[src/rtl/mem_access_arbiter.sv]
// mem_access_arbiter
//   Shares one single-ported data memory between instruction fetch (IF) and
//   the load/store path (LS). Each accepted request becomes one req/ack memory
//   transaction; the result is returned to the requester that won arbitration.
//   LS normally wins. IF is forced through after STARVE_LIMIT consecutive LS
//   grants taken while it was waiting. An access with no mem_ack for
//   ACK_TIMEOUT cycles is aborted and reported with err.
//
// Ports
//   clk, rst                 clock, asynchronous active-low reset
//   if_req/if_addr           IF read request (held until if_gnt)
//   if_gnt/if_rvalid         IF accept pulse / completion pulse
//   if_rdata/if_err          IF read data / timeout flag (with if_rvalid)
//   ls_req/ls_we/ls_addr     LS request (held until ls_gnt)
//   ls_wdata/ls_wstrb        LS write data / byte strobes
//   ls_gnt/ls_rvalid         LS accept pulse / completion pulse
//   ls_rdata/ls_err          LS read data (0 for writes) / timeout flag
//   mem_req..mem_wstrb       memory request, held for the whole access
//   mem_ack/mem_rdata        memory completion and read data
//   busy                     an access or its response is in progress
module mem_access_arbiter #(
  parameter int unsigned ADDR_WIDTH   = 32,
  parameter int unsigned DATA_WIDTH   = 32,
  parameter int unsigned STARVE_LIMIT = 4,
  parameter int unsigned ACK_TIMEOUT  = 16
) (
  input  logic                    clk,
  input  logic                    rst,
  input  logic                    if_req,
  input  logic [ADDR_WIDTH-1:0]   if_addr,
  output logic                    if_gnt,
  output logic                    if_rvalid,
  output logic [DATA_WIDTH-1:0]   if_rdata,
  output logic                    if_err,
  input  logic                    ls_req,
  input  logic                    ls_we,
  input  logic [ADDR_WIDTH-1:0]   ls_addr,
  input  logic [DATA_WIDTH-1:0]   ls_wdata,
  input  logic [DATA_WIDTH/8-1:0] ls_wstrb,
  output logic                    ls_gnt,
  output logic                    ls_rvalid,
  output logic [DATA_WIDTH-1:0]   ls_rdata,
  output logic                    ls_err,
  output logic                    mem_req,
  output logic                    mem_we,
  output logic [ADDR_WIDTH-1:0]   mem_addr,
  output logic [DATA_WIDTH-1:0]   mem_wdata,
  output logic [DATA_WIDTH/8-1:0] mem_wstrb,
  input  logic                    mem_ack,
  input  logic [DATA_WIDTH-1:0]   mem_rdata,
  output logic                    busy
);

  localparam int unsigned STRB_WIDTH = DATA_WIDTH / 8;
  localparam int unsigned STARVE_W   = $clog2(STARVE_LIMIT + 1);
  localparam int unsigned TMO_W      = $clog2(ACK_TIMEOUT + 1);
  localparam logic [STARVE_W-1:0] STARVE_MAX = STARVE_W'(STARVE_LIMIT);
  localparam logic [TMO_W-1:0]    TMO_MAX    = TMO_W'(ACK_TIMEOUT);

  typedef enum logic [1:0] {
    ST_IDLE,
    ST_ACCESS,
    ST_RESP
  } state_e;

  state_e                  state_q, state_d;
  logic [STARVE_W-1:0]     starve_q, starve_d;
  logic [TMO_W-1:0]        tmo_q, tmo_d;
  logic [TMO_W-1:0]        tmo_inc;
  logic                    owner_ls_q, owner_ls_d;
  logic                    grant_if, grant_ls;

  logic                    if_gnt_q, if_gnt_d;
  logic                    if_rvalid_q, if_rvalid_d;
  logic [DATA_WIDTH-1:0]   if_rdata_q, if_rdata_d;
  logic                    if_err_q, if_err_d;
  logic                    ls_gnt_q, ls_gnt_d;
  logic                    ls_rvalid_q, ls_rvalid_d;
  logic [DATA_WIDTH-1:0]   ls_rdata_q, ls_rdata_d;
  logic                    ls_err_q, ls_err_d;
  logic                    mem_req_q, mem_req_d;
  logic                    mem_we_q, mem_we_d;
  logic [ADDR_WIDTH-1:0]   mem_addr_q, mem_addr_d;
  logic [DATA_WIDTH-1:0]   mem_wdata_q, mem_wdata_d;
  logic [STRB_WIDTH-1:0]   mem_wstrb_q, mem_wstrb_d;
  logic                    busy_q, busy_d;

  // Arbitration is only meaningful while no access is outstanding.
  always_comb begin
    grant_if = 1'b0;
    grant_ls = 1'b0;
    if (state_q != ST_ACCESS) begin
      if (ls_req && !(if_req && starve_q == STARVE_MAX)) begin
        grant_ls = 1'b1;
      end else if (if_req) begin
        grant_if = 1'b1;
      end
    end
  end

  always_comb begin
    state_d     = state_q;
    starve_d    = starve_q;
    tmo_d       = tmo_q;
    tmo_inc     = tmo_q + TMO_W'(1);
    owner_ls_d  = owner_ls_q;
    if_gnt_d    = 1'b0;
    if_rvalid_d = 1'b0;
    if_rdata_d  = '0;
    if_err_d    = 1'b0;
    ls_gnt_d    = 1'b0;
    ls_rvalid_d = 1'b0;
    ls_rdata_d  = '0;
    ls_err_d    = 1'b0;
    mem_req_d   = mem_req_q;
    mem_we_d    = mem_we_q;
    mem_addr_d  = mem_addr_q;
    mem_wdata_d = mem_wdata_q;
    mem_wstrb_d = mem_wstrb_q;

    case (state_q)
      ST_IDLE, ST_RESP: begin
        if (grant_ls || grant_if) begin
          state_d    = ST_ACCESS;
          tmo_d      = '0;
          owner_ls_d = grant_ls;
          mem_req_d  = 1'b1;
          if (grant_ls) begin
            ls_gnt_d    = 1'b1;
            mem_we_d    = ls_we;
            mem_addr_d  = ls_addr;
            mem_wdata_d = ls_we ? ls_wdata : '0;
            mem_wstrb_d = ls_we ? ls_wstrb : '0;
          end else begin
            if_gnt_d    = 1'b1;
            mem_we_d    = 1'b0;
            mem_addr_d  = if_addr;
            mem_wdata_d = '0;
            mem_wstrb_d = '0;
          end
        end else begin
          state_d   = ST_IDLE;
          mem_req_d = 1'b0;
        end
      end

      ST_ACCESS: begin
        // tmo_q counts completed ACCESS cycles without an ack.
        if (mem_ack || tmo_inc == TMO_MAX) begin
          state_d   = ST_RESP;
          mem_req_d = 1'b0;
          if (owner_ls_q) begin
            ls_rvalid_d = 1'b1;
            ls_err_d    = !mem_ack;
            ls_rdata_d  = (mem_ack && !mem_we_q) ? mem_rdata : '0;
          end else begin
            if_rvalid_d = 1'b1;
            if_err_d    = !mem_ack;
            if_rdata_d  = mem_ack ? mem_rdata : '0;
          end
        end else begin
          tmo_d = tmo_inc;
        end
      end

      default: begin
        state_d   = ST_IDLE;
        mem_req_d = 1'b0;
      end
    endcase

    if (!if_req || grant_if) begin
      starve_d = '0;
    end else if (grant_ls) begin
      starve_d = starve_q + STARVE_W'(1);
    end

    busy_d = (state_d != ST_IDLE);
  end

  always_ff @(posedge clk or negedge rst) begin
    if (!rst) begin
      state_q     <= ST_IDLE;
      starve_q    <= '0;
      tmo_q       <= '0;
      owner_ls_q  <= 1'b0;
      if_gnt_q    <= 1'b0;
      if_rvalid_q <= 1'b0;
      if_rdata_q  <= '0;
      if_err_q    <= 1'b0;
      ls_gnt_q    <= 1'b0;
      ls_rvalid_q <= 1'b0;
      ls_rdata_q  <= '0;
      ls_err_q    <= 1'b0;
      mem_req_q   <= 1'b0;
      mem_we_q    <= 1'b0;
      mem_addr_q  <= '0;
      mem_wdata_q <= '0;
      mem_wstrb_q <= '0;
      busy_q      <= 1'b0;
    end else begin
      state_q     <= state_d;
      starve_q    <= starve_d;
      tmo_q       <= tmo_d;
      owner_ls_q  <= owner_ls_d;
      if_gnt_q    <= if_gnt_d;
      if_rvalid_q <= if_rvalid_d;
      if_rdata_q  <= if_rdata_d;
      if_err_q    <= if_err_d;
      ls_gnt_q    <= ls_gnt_d;
      ls_rvalid_q <= ls_rvalid_d;
      ls_rdata_q  <= ls_rdata_d;
      ls_err_q    <= ls_err_d;
      mem_req_q   <= mem_req_d;
      mem_we_q    <= mem_we_d;
      mem_addr_q  <= mem_addr_d;
      mem_wdata_q <= mem_wdata_d;
      mem_wstrb_q <= mem_wstrb_d;
      busy_q      <= busy_d;
    end
  end

  assign if_gnt    = if_gnt_q;
  assign if_rvalid = if_rvalid_q;
  assign if_rdata  = if_rdata_q;
  assign if_err    = if_err_q;
  assign ls_gnt    = ls_gnt_q;
  assign ls_rvalid = ls_rvalid_q;
  assign ls_rdata  = ls_rdata_q;
  assign ls_err    = ls_err_q;
  assign mem_req   = mem_req_q;
  assign mem_we    = mem_we_q;
  assign mem_addr  = mem_addr_q;
  assign mem_wdata = mem_wdata_q;
  assign mem_wstrb = mem_wstrb_q;
  assign busy      = busy_q;

endmodule
[config.mk]
export PLATFORM = asap7
export DESIGN_NAME = mem_access_arbiter
export DESIGN_NICKNAME = d
export VERILOG_FILES = /design/src/rtl/mem_access_arbiter.sv
export SDC_FILE = /design/constraint.sdc
export NUM_CORES = 1
export LEC_CHECK = 0
export BUFFER_PORTS_ARGS = -buffer_cell BUFx2_ASAP7_75t_R
export CAP_MARGIN = 0
export CELL_PAD_IN_SITES_DETAIL_PLACEMENT = 1
export CELL_PAD_IN_SITES_GLOBAL_PLACEMENT = 2
export CORE_UTILIZATION = 35
export CORNER = BC
export DETAILED_ROUTE_END_ITERATION = 12
export HOLD_SLACK_MARGIN = 6.0
export PLACE_DENSITY = 0.95
export RECOVER_POWER = 100
export SYNTH_ARGS = -nofsm -noshare
export SYNTH_HDL_FRONTEND = slang
export SYNTH_SLANG_ARGS = --single-unit
[constraint.sdc]
# times in ps, capacitances in fF
create_clock -name clk -period 440 [get_ports clk]
set_input_delay 44 -clock clk [delete_from_list [all_inputs] [get_ports clk]]
set_output_delay 44 -clock clk [all_outputs]
set_load 0.5 [all_outputs]
======== Yosys cells after proc, flatten, opt, wreduce, memory -nomap -nowiden ========
Index checks and enable logic that the tools add are counted.
storage, ports and cells
  logic and storage cells ................. 93
  input bits .............................. 138
  register bits after elaboration ......... 152
cells by class
  equal/unequal tests ..................... 8
  reduce and logical (&&, ||, !) cells .... 17
  multiplexer cells ....................... 48
  add/subtract/negate cells ............... 2
operator list
  kind                                           count
  two-way mux 32 bit                             11
  two-way mux 1 bit                              27
  two-way mux 5 bit                              2
  case mux 5 bit (2 select lines)                1
  two-way mux 4 bit                              2
  two-way mux 3 bit                              2
  != test 2 bit, second input constant           3
  nonzero test 2 bit                             3
  adder 5 x 1 -> 5 bit, second input constant    1
  == test 5 bit, second input constant           1
  zero test 1 bit                                4
  case mux 2 bit (2 select lines)                1
  adder 3 x 1 -> 3 bit, second input constant    1
  == test 3 bit, second input constant           1
  logical AND 1 bit                              3
  logical OR 1 bit                               3
  AND reduction 3 bit                            1
  == test 2 x 1 -> 1 bit, second input constant  1
  == test 2 bit, second input constant           1
  zero test 2 bit                                1
  two-way mux 2 bit                              1
  != test 2 x 1 -> 1 bit, second input constant  1
  case mux 1 bit (2 select lines)                1
  AND reduction 2 bit                            1
  OR reduction 2 bit                             1

======== Logic depth before layout (Yosys ltp) ========
Gate-level depths: netlist of the first run.
  depth in word-level cells ............... 10
  gate-level depth with buffers ........... 6

======== Worst setup path before layout of the first run ========
Ideal clock, no wire load.
  kind .................................... register -> register
  start point ............................. register starve_q[0]
  end point ............................... register mem_addr_q[10], in the netlist mem_addr[10]
  path buffers ............................ 2
  arrival ................................. 162.6 ps
  stages on the path, launching flop included .. 7
  library setup time ...................... 14.8 ps
  slack ................................... 262.6 ps
  data required time ...................... 425.2 ps
  path through ............................ DFFASRHQNx1 > AND2x4 > AO31x2 > NOR2x1 > BUFx3 > BUFx3 > OA211x2
between the ends
  longest elaborated chain between the ends .. 8
  elaborated cells between the ends (all ways) .. 11
  those cells by class .................... eq/ne: 1; mux: 5; reduce/logical: 5
RTL lines
  item                           line  text
  start: declaration             67    logic [STARVE_W-1:0] starve_q, starve_d;
  start signal: assignment       203   starve_q <= starve_d;
  == test 3 bit (*)              93    if (ls_req && !(if_req && starve_q == STARVE_MAX)) begin
  logical AND 1 bit (*)          93
  zero test 1 bit (*)            93
  logical AND 1 bit (*)          93
  two-way mux 1 bit              93
  two-way mux 1 bit              92    if (state_q != ST_ACCESS) begin
  logical OR 1 bit               123   if (grant_ls || grant_if) begin
  AND reduction 2 bit (no line)  n/a
  end signal: assignment         216   mem_addr_q <= mem_addr_d;
  end: declaration               83    logic [ADDR_WIDTH-1:0] mem_addr_q, mem_addr_d;
Every way passes the cells marked *; elsewhere a longest branch is shown, timed or not.
A chain may end at the register's enable or synchronous reset.

======== Worst setup path after layout of the first run ========
  start point ............................. register state_q[0]
  end point ............................... register tmo_q[4]
between the ends
  longest elaborated chain between the ends .. 5
  elaborated cells between the ends (all ways) .. 13
  those cells by class .................... eq/ne: 5; mux: 3; reduce/logical: 5
RTL lines
  item                           line  text
  start: declaration             66    state_e state_q, state_d;
  start signal: assignment       202   state_q <= state_d;
  != test 2 x 1 -> 1 bit         92
  two-way mux 1 bit              92
  logical OR 1 bit               123
  != test 2 bit (no line)        n/a
  AND reduction 3 bit (no line)  n/a
  end signal: assignment         204   tmo_q <= tmo_d;
  end: declaration               68    logic [TMO_W-1:0] tmo_q, tmo_d;
Several ways; a longest one is shown, not always the timed one.

==> results of run 1 <==
final timing paths:
check,endpoint,slack [ps],depth (start not counted)
setup / recovery,tmo_q[4]$_DFFE_PN0P_,107,5
hold / removal,mem_wdata[20]$_DFFE_PN0P_,9,3
setup reg to reg,tmo_q[4]$_DFFE_PN0P_,107,5
hold reg to reg,mem_req$_DFFE_PN0P_,38,1
max in group asynchronous,mem_wdata[23]$_DFFE_PN0P_,262,2
min in group asynchronous,if_rdata[14]$_DFF_PN0_,27,1
per-layer routing:
metal | GRT usage, % | share of wire [%] | vias up
M1 | - | - | 2948
M2 | 19.8 | 37 | 4247
M3 | 16.3 | 46 | 555
M4 | 5.37 | 14 | 120
M5 | 2.77 | 3.9 | 0
M6 | 0 | 0 | 0
M7 | 0 | 0 | -
power by group through the flow:
stage                     Combinational, W  Clock, W  Sequential (W)
final                             0.000747  0.000507        0.000625
after global routing              0.000794  0.000527        0.000631
after CTS                         0.000746  0.000512        0.000625
after detailed placement          0.000731         0        0.000635
after global placement            0.000728         0        0.000632
after floorplan                   0.000526         0        0.000625
flip-flops by register name, summed over array words and instances, names as in the netlist, 2 cells and up:
name	count
starve_q	3
ls_rdata	32
mem_wstrb	4
mem_addr	32
mem_wdata	32
state_q	2
tmo_q	5
if_rdata	32
logic make-up (layout without fill, tap and decap cells):
group	after synthesis	count (layout)	synth area share, %
AND/OR/NAND/NOR	233	233	21.2
buffers and inverters	200	548	10.7
flip-flops	152	152	57.8
AO/OA/AOI/OAI	89	89	10.3
other	1	152	0.0439
layout by cell type (no fill, tap or decap), types with 2 or more instances in the layout:
cell type                   n
AND2x2_ASAP7_75t_R        103
AND3x1_ASAP7_75t_R          5
AND4x1_ASAP7_75t_R          4
AO21x1_ASAP7_75t_R          6
AO32x1_ASAP7_75t_R         39
AOI21x1_ASAP7_75t_R         3
BUFx10_ASAP7_75t_R         16
BUFx2_ASAP7_75t_R         361
BUFx8_ASAP7_75t_R           2
CKINVDCx6p67_ASAP7_75t_R    3
DFFASRHQNx1_ASAP7_75t_R   152
INVx1_ASAP7_75t_R         153
INVx3_ASAP7_75t_R           2
INVx4_ASAP7_75t_R           2
INVx5_ASAP7_75t_R           5
NAND2x1_ASAP7_75t_R         6
NOR2x1_ASAP7_75t_R          5
OA211x2_ASAP7_75t_R        32
OA21x2_ASAP7_75t_R          6
OAI21x1_ASAP7_75t_R         2
OR2x2_ASAP7_75t_R          64
OR3x1_ASAP7_75t_R           8
OR4x1_ASAP7_75t_R          35
TIEHIx1_ASAP7_75t_R       152
area by class of cell:
type / instances / area (sq um)
clock buffers: 20 / 3.95
clock inverters: 12 / 1.88
fillers: 1970 / 144
inverters: 154 / 6.75
multi-input cells: 322 / 31.4
flip-flops and latches: 152 / 57.6
well taps: 124 / 3.62
tie cells: 152 / 6.65
repair buffers: 362 / 26.4
worst min-delay path: cells and delay by family:
| kind | cells | cell delay (ps) |
|---|---|---|
| compound gates | 1 | 17 |
| buf+inv | 1 | 10 |
| simple gates | 1 | 13 |
through the flow:
step           hold slack (ps)  total power, W  setup slack (ps)
3_3_place_gp              38.4         0.00136               165
2_1_floorplan             27.1         0.00115               263
6_report                  8.91         0.00188               107
4_1_cts                   6.07         0.00188               164
3_5_place_dp              38.6         0.00137               164
5_1_grt                   6.19         0.00195              87.7
==> out/summary.txt, run 1 <==
outcome = finished with violations
number of slew-limit violations in the final report = 70
I/O pins = 279
power density of the placed cells = 13,600 nW/um^2
clk_skew = 9.03 ps
final routed DRC violation total = 0
Switching Fraction = 33.7%
Post-DP Area = 127 sq um
worst min-delay path startpoint = ls_wdata[20]
Die X-Extent = 18.9 um
wl on M2 = 984 um
number of setup buffers added after CTS = 0
final critical-path required period = 333 ps
number of flip-flops and latches in the synthesized netlist = 152
Antenna Violating Nets Remaining = 0
number of antenna diodes = 0
CTS hold repair buffers = 62
Finished Cell Area = 138 sq um
clock edge transition at the registers on the reported setup and hold paths = 13 ps
kind of critical path = flip-flop to flip-flop
FMAX = 3000 MHz
top cells by count, synth = DFFASRHQNx1_ASAP7_75t_R (152), INVx1_ASAP7_75t_R (152), AND2x2_ASAP7_75t_R (103)
element type at the critical path start = flip-flop
total clock buffers created by CTS = 17
Post-synth ARST share = 100%
Static Leakage = 67.7 nW
critical path required time = 491 ps
violation count after the first detailed-routing iteration = 202
first-pass GRT wire length = 4090 um
Vias = 7,870
Detailed Route WL = 2670 um
clk sinks = 152
worst-path maximum fanout = 69
maximum root-to-sink buffer count = 2
slowest CP cell = AO21x1_ASAP7_75t_R
relative slew slack = -3.72%
num rows = 62
portion of the post-synthesis area used by sequential elements = 57.8%
number of maximum-capacitance constraint violations = 1
netlist area before placement = 99.7 sq um
relative contribution of combinational cells to total power = 39.8%
initial core utilization = 35.3%
fraction of final layout cells with drive strength greater than 1 = 51.3%
area grow syn2layout = 38.7%
drt wl/cell = 2.06 um
global placement routability congestion = 0.541
Hold Fails Final Rpt = 0
final critical-path share of the clock period = 75.8%
clock latency of the later-clocked register in the worst-skew pair = 66 ps
placed cell count = 1,187
clock tree from TritonCTS = built
GRT overflow = 0
Vias per Instance = 6.06
FF-to-FF Start = state_q[0]$_DFF_PN0_
commonest register cell after synthesis = DFFASRHQNx1_ASAP7_75t_R
vias in the first global route = 7,649
maximum level of the CTS H-tree = 4
unrepaired setup endpoints after global routing = no
Buffers on Ports = 278
floorplan core area = 282 sq um
syn_area_per_cell = 0.148 sq um
setup violators final = 0
Worst EP arrival = 384 ps
cells taking the most area after synthesis = DFFASRHQNx1_ASAP7_75t_R (58%), AND2x2_ASAP7_75t_R (9.0%), INVx1_ASAP7_75t_R (6.7%)
area of the die = 356 sq um
Reg power frac = 33.2%
Critical path origin = state_q[0]$_DFF_PN0_
capturing element type of the critical path = flip-flop
cell family with the largest share of critical-path delay = compound AO/OA/AOI/OAI gates
number of different library cells in the post-synthesis netlist = 27
placed wire-length estimate = 1800 um
M3 routed wirelength = 1220 um
worst-path cell chain = INVx1 > AO21x1 > BUFx2 > OA21x2 > OA21x2
vertical die dimension = 18.9 um
biggest cell delay along the critical path = 133 ps
biggest area consumer among synthesized cells = DFFASRHQNx1_ASAP7_75t_R
global-route usage over all layers = 8.92%
count of warnings emitted by yosys = 1
total negative slack for setup checks = 0 ps
Worst Path Buf+Inv = 2
fraction of post-synthesis cell area in the top cell type by area = 57.8%
cts repair resizes = 0
utilization of the core after routing = 49.0%
routed wl M4 = 361 um
largest net degree at the start of global routing = 74
internal power component = 0.00125 W
Min-Delay Path Class = input port to flip-flop
maximum ir drop on the vdd rail = 4.55 mV
most prevalent standard cell on the critical path = OA21x2_ASAP7_75t_R
CTS Root Buffer Type = BUFx4_ASAP7_75t_R
post-route non-filler standard cell count = 1,298
power dissipated by switching net loads = 0.000633 W
proportion of power drawn by the clock network = 27.0%
count of TritonRoute iterations in the first routing pass = 3
failing checks = max-capacitance violations, max-slew violations
total number of nets in the final design = 1,299
Cells after Synth = 675
actual slew at the worst max-slew pin = 332 ps
No activity file was read; power rests on OpenSTA's default activity.
==> inputs of run 2 (changes only) <==
- CORE_UTILIZATION: 35 -> 32
- PLACE_DENSITY: 0.95 -> 0.89
- clock period: 440 -> 310 ps (I/O delays scaled with it)
==> out/summary.txt, run 2 (synthesis results as in run 1) <==
violation count after the first detailed-routing iteration = 170
Critical R2R Capture = mem_addr[21]$_DFFE_PN0P_
placed cell count = 1,202
final routed DRC violation total = 0
worst-path maximum fanout = 59
total negative slack for setup checks = 0 ps
cell depth of the worst flop-to-flop path = 6
outcome = finished, final reports clean
clock edge transition at the registers on the reported setup and hold paths = 14 ps
Worst EP arrival = 308 ps
power density of the placed cells = 18,300 nW/um^2
actual slew at the worst max-slew pin = 131 ps
FMAX = 3990 MHz
M3 routed wirelength = 1490 um
num rows = 65
Vias = 8,847
largest net degree at the start of global routing = 69
total clock buffers created by CTS = 17
Critical path origin = state_q[0]$_DFF_PN0_
routed wl M4 = 392 um
number of maximum-capacitance constraint violations = 0
unrepaired setup endpoints after global routing = no
Vias per Instance = 5.94
drt wl/cell = 2.07 um
worst setup slack for register-to-register paths = 59 ps
post-route non-filler standard cell count = 1,490
kind of critical path = flip-flop to flip-flop
Die X-Extent = 19.7 um
clock tree from TritonCTS = built
area grow syn2layout = 53.5%
global-route usage over all layers = 9.76%
count of TritonRoute iterations in the first routing pass = 4
clock latency of the later-clocked register in the worst-skew pair = 62 ps
most frequent standard cell in the layout excluding fill and tap cells = BUFx2_ASAP7_75t_R
relative slew slack = 59.1%
most frequent cells in the layout = BUFx2_ASAP7_75t_R (543), INVx1_ASAP7_75t_R (153), DFFASRHQNx1_ASAP7_75t_R (152), TIEHIx1_ASAP7_75t_R (152), AND2x2_ASAP7_75t_R (103)
vias in the first global route = 8,955
Antenna Violating Nets Remaining = 0
GRT overflow = 0
final critical-path share of the clock period = 80.8%
maximum level of the CTS H-tree = 4
global placement routability congestion = 0.547
capturing element type of the critical path = flip-flop
utilization of the core after routing = 49.5%
element type at the critical path start = flip-flop
vertical die dimension = 19.7 um
critical path required time = 367 ps
Min-Delay Path Class = input port to flip-flop
floorplan core area = 309 sq um
setup violators final = 0
total number of nets in the final design = 1,485
area of the die = 386 sq um
maximum ir drop on the vdd rail = 5.26 mV
Detailed Route WL = 3080 um
number of antenna diodes = 0
end of the critical path = mem_addr[21]$_DFFE_PN0P_
I/O pins = 279
clk sinks = 152
clk_skew = 4.21 ps
fraction of final layout cells with drive strength greater than 1 = 57.9%
Buffers on Ports = 278
wl on M2 = 1080 um
Static Leakage = 77.0 nW
FF-to-FF Start = state_q[0]$_DFF_PN0_
initial core utilization = 32.3%
maximum root-to-sink buffer count = 2
CTS Root Buffer Type = BUFx4_ASAP7_75t_R
first-pass GRT wire length = 4720 um
Hold Fails Final Rpt = 0
number of slew-limit violations in the final report = 0
final critical-path required period = 251 ps
placed wire-length estimate = 1860 um
[run 2: power breakdown]
part / switching [W] / internal, W / total, W
Sequential: 0.0000744 / 0.000812 / 0.000886
Clock: 0.000348 / 0.000365 / 0.000713
Combinational: 0.000542 / 0.000661 / 0.00120
Total: 0.000965 / 0.00184 / 0.00280
[run 2: how the worst min path moves through the flow]
stage,slack [ps],start,end,cells past startpoint
after floorplan,14,rst,busy$_DFF_PN0_,0
after detailed placement,39,mem_req$_DFFE_PN0P_,mem_req$_DFFE_PN0P_,1
after global placement,39,mem_req$_DFFE_PN0P_,mem_req$_DFFE_PN0P_,1
after CTS,1,if_addr[28],mem_addr[28]$_DFFE_PN0P_,3
after global routing,6,ls_wdata[15],mem_wdata[15]$_DFFE_PN0P_,4
final,9,ls_wdata[19],mem_wdata[19]$_DFFE_PN0P_,4
[run 2: area by class of cell]
class                      instances  area, sq um
clock buffer                      18         3.60
clock inverter                    14         3.00
fill                            2193          156
inverter                         154         6.75
multi-input combinational        322         31.4
sequential                       152         57.6
tap                              130         3.79
tie                              152         6.65
timing repair buffer             548         40.2
[run 2: what timing repair did]
| action | 4_1_cts | 5_1_grt |
|---|---|---|
| gates resized for setup | 0 | 0 |
| setup buffers | 0 | 0 |
| hold buffers | 249 | 7 |
| endpoints found under the setup margin | 0 | 0 |
| endpoints found under the hold margin | 193 | 4 |
[run 2: per-layer routing]
| metal | vias to the layer above | share of wire [%] | global-route usage (%) |
|---|---|---|---|
| M7 | - | 0 | 0 |
| M6 | 0 | 0 | 0 |
| M5 | 2 | 4.0 | 2.67 |
| M4 | 137 | 13 | 5.47 |
| M3 | 621 | 48 | 19.7 |
| M2 | 4767 | 35 | 20.0 |
| M1 | 3320 | - | - |
[run 2: metrics by stage]
stage | worst slack, ps | area [sq um] | power, W | hold slack, ps
after detailed placement | 104 | 128 | 0.00194 | 39.1
after CTS | 89.9 | 153 | 0.00280 | 1.36
final | 59.4 | 153 | 0.00280 | 9.03
after global placement | 107 | 128 | 0.00193 | 38.8
after floorplan | 133 | 106 | 0.00163 | 14.1
after global routing | 51.5 | 153 | 0.00290 | 6.08
[run 2: worst max-delay path: stages, from the launching register on]
cell,delay [ps]
DFFASRHQNx1_ASAP7_75t_R,50
INVx1_ASAP7_75t_R,21
AO21x1_ASAP7_75t_R,51
BUFx6f_ASAP7_75t_R,39
OR4x1_ASAP7_75t_R,32
OA211x2_ASAP7_75t_R,26
BUFx2_ASAP7_75t_R,14
==> inputs of run 3 (changes only) <==
- clock period: 310 -> 240 ps (I/O delays scaled with it)
==> out/summary.txt, run 3 (synthesis results as in run 1) <==
worst setup slack after placement = 41.0 ps
cts repair resizes = 0
Die X-Extent = 19.7 um
first-pass GRT wire length = 4810 um
Finished Cell Area = 158 sq um
FF-to-FF Start = state_q[0]$_DFF_PN0_
Vias per Instance = 5.97
total negative slack for setup checks = 0 ps
worst-path maximum fanout = 22
global-route usage over all layers = 9.95%
most frequent cells in the layout = BUFx2_ASAP7_75t_R (610), INVx1_ASAP7_75t_R (153), DFFASRHQNx1_ASAP7_75t_R (152), TIEHIx1_ASAP7_75t_R (152), AND2x2_ASAP7_75t_R (103)
Min-Delay Path Class = input port to flip-flop
maximum level of the CTS H-tree = 4
clk sinks = 152
number of maximum-capacitance constraint violations = 0
I/O pins = 279
outcome = finished, final reports clean
worst setup slack for register-to-register paths = 13 ps
clock edge transition at the registers on the reported setup and hold paths = 16 ps
Hold Fails Final Rpt = 0
Worst EP arrival = 285 ps
global placement routability congestion = 0.536
CTS hold repair buffers = 250
actual slew at the worst max-slew pin = 132 ps
area grow syn2layout = 58.8%
area of the die = 386 sq um
total clock buffers created by CTS = 17
FMAX = 4400 MHz
clock latency of the later-clocked register in the worst-skew pair = 65 ps
Detailed Route WL = 3320 um
drt wl/cell = 2.12 um
relative contribution of combinational cells to total power = 44.0%
most frequent standard cell in the layout excluding fill and tap cells = BUFx2_ASAP7_75t_R
element type at the critical path start = flip-flop
unrepaired setup endpoints after global routing = no
Antenna Violating Nets Remaining = 0
CTS Root Buffer Type = BUFx4_ASAP7_75t_R
number of slew-limit violations in the final report = 0
minimum setup slack in the final design = 13.0 ps
vias in the first global route = 8,988
count of TritonRoute iterations in the first routing pass = 4
Buffers on Ports = 278
routed wl M4 = 413 um
num rows = 65
power density of the placed cells = 23,300 nW/um^2
placed wire-length estimate = 1930 um
setup violators final = 0
final routed DRC violation total = 0
cell depth of the worst flop-to-flop path = 6
maximum ir drop on the vdd rail = 7.19 mV
Switching Fraction = 34.7%
proportion of power drawn by the clock network = 24.9%
Vias = 9,335
critical path required time = 298 ps
relative slew slack = 58.9%
clk_skew = 6.28 ps
overall power = 0.00369 W
final critical-path required period = 227 ps
number of setup buffers added after CTS = 0
maximum root-to-sink buffer count = 2
violation count after the first detailed-routing iteration = 148
Worst Hold Path EP = mem_addr[5]$_DFFE_PN0P_
number of antenna diodes = 0
kind of critical path = flip-flop to flip-flop
floorplan core area = 309 sq um
WHS Path Cells = 4
Critical R2R Capture = mem_addr[2]$_DFFE_PN0P_
Static Leakage = 80.8 nW
internal power component = 0.00241 W
worst min-delay path startpoint = ls_addr[5]
largest net degree at the start of global routing = 47
fraction of final layout cells with drive strength greater than 1 = 60.2%
power dissipated by switching net loads = 0.00128 W
vertical die dimension = 19.7 um
wl on M2 = 1110 um
utilization of the core after routing = 51.2%
M3 routed wirelength = 1690 um
Post-DP Area = 129 sq um
final critical-path share of the clock period = 94.6%
initial core utilization = 32.3%
total number of nets in the final design = 1,558
capturing element type of the critical path = flip-flop
Reg power frac = 31.1%
GRT overflow = 0
clock tree from TritonCTS = built
[run 3: changes by cell type in the layout (fill, tap and decap cells not counted), sizes merged]
cell     previous run  this run
BUF               566       639
CKINVDC             7         5
INV               161       163
[run 3: area by class of cell]
type	count	area [sq um]
Clock buffer	18	3.60
Timing Repair Buffer	621	45.9
Clock inverter	14	2.58
Tap cell	130	3.79
Fill cell	2232	151
Inverter	154	6.75
Sequential cell	152	57.6
Multi-Input combinational cell	322	31.4
Tie cell	152	6.65
[run 3: power groups by stage]
stage                     Combinational [W]  Sequential [W]  Clock, W
after CTS                           0.00152         0.00115  0.000933
after global placement              0.00137         0.00116         0
after floorplan                    0.000964         0.00115         0
after detailed placement            0.00137         0.00116         0
final                               0.00162         0.00115  0.000919
after global routing                0.00170         0.00116  0.000962
[run 3: through the flow]
step                      instances  hold WS [ps]
after CTS                      1488         -6.72
final                          1563          8.20
after global routing           1563          5.89
after detailed placement       1206          35.5
after global placement         1206          34.8
after floorplan                 826          7.10
[run 3: how the worst max path moves through the flow]
stage | from | endpoint | slack [ps] | cells after the start
after floorplan | starve_q[0]$_DFFE_PN0P_ | mem_addr[10]$_DFFE_PN0P_ | 63 | 6
after global placement | state_q[0]$_DFF_PN0_ | mem_addr[28]$_DFFE_PN0P_ | 42 | 5
after detailed placement | state_q[0]$_DFF_PN0_ | mem_addr[30]$_DFFE_PN0P_ | 41 | 5
after CTS | state_q[0]$_DFF_PN0_ | mem_addr[5]$_DFFE_PN0P_ | 29 | 6
after global routing | state_q[0]$_DFF_PN0_ | mem_addr[2]$_DFFE_PN0P_ | 8 | 6
final | state_q[0]$_DFF_PN0_ | mem_addr[2]$_DFFE_PN0P_ | 13 | 6
[run 3: critical path, stage by stage, from the launching register on]
cell	delay (ps)
DFFASRHQNx1_ASAP7_75t_R	50
INVx1_ASAP7_75t_R	21
AO21x2_ASAP7_75t_R	42
BUFx3_ASAP7_75t_R	33
OR4x1_ASAP7_75t_R	30
OA211x2_ASAP7_75t_R	28
BUFx2_ASAP7_75t_R	14
[run 3: metal layers]
metal  share of wire [%]  vias up  track usage, %
M7                     0        -               0
M6                     0        0               0
M5                   3.3        0            2.67
M4                    12      129            4.97
M3                    51      716            20.4
M2                    33     5024            20.6
M1                     -     3466               -
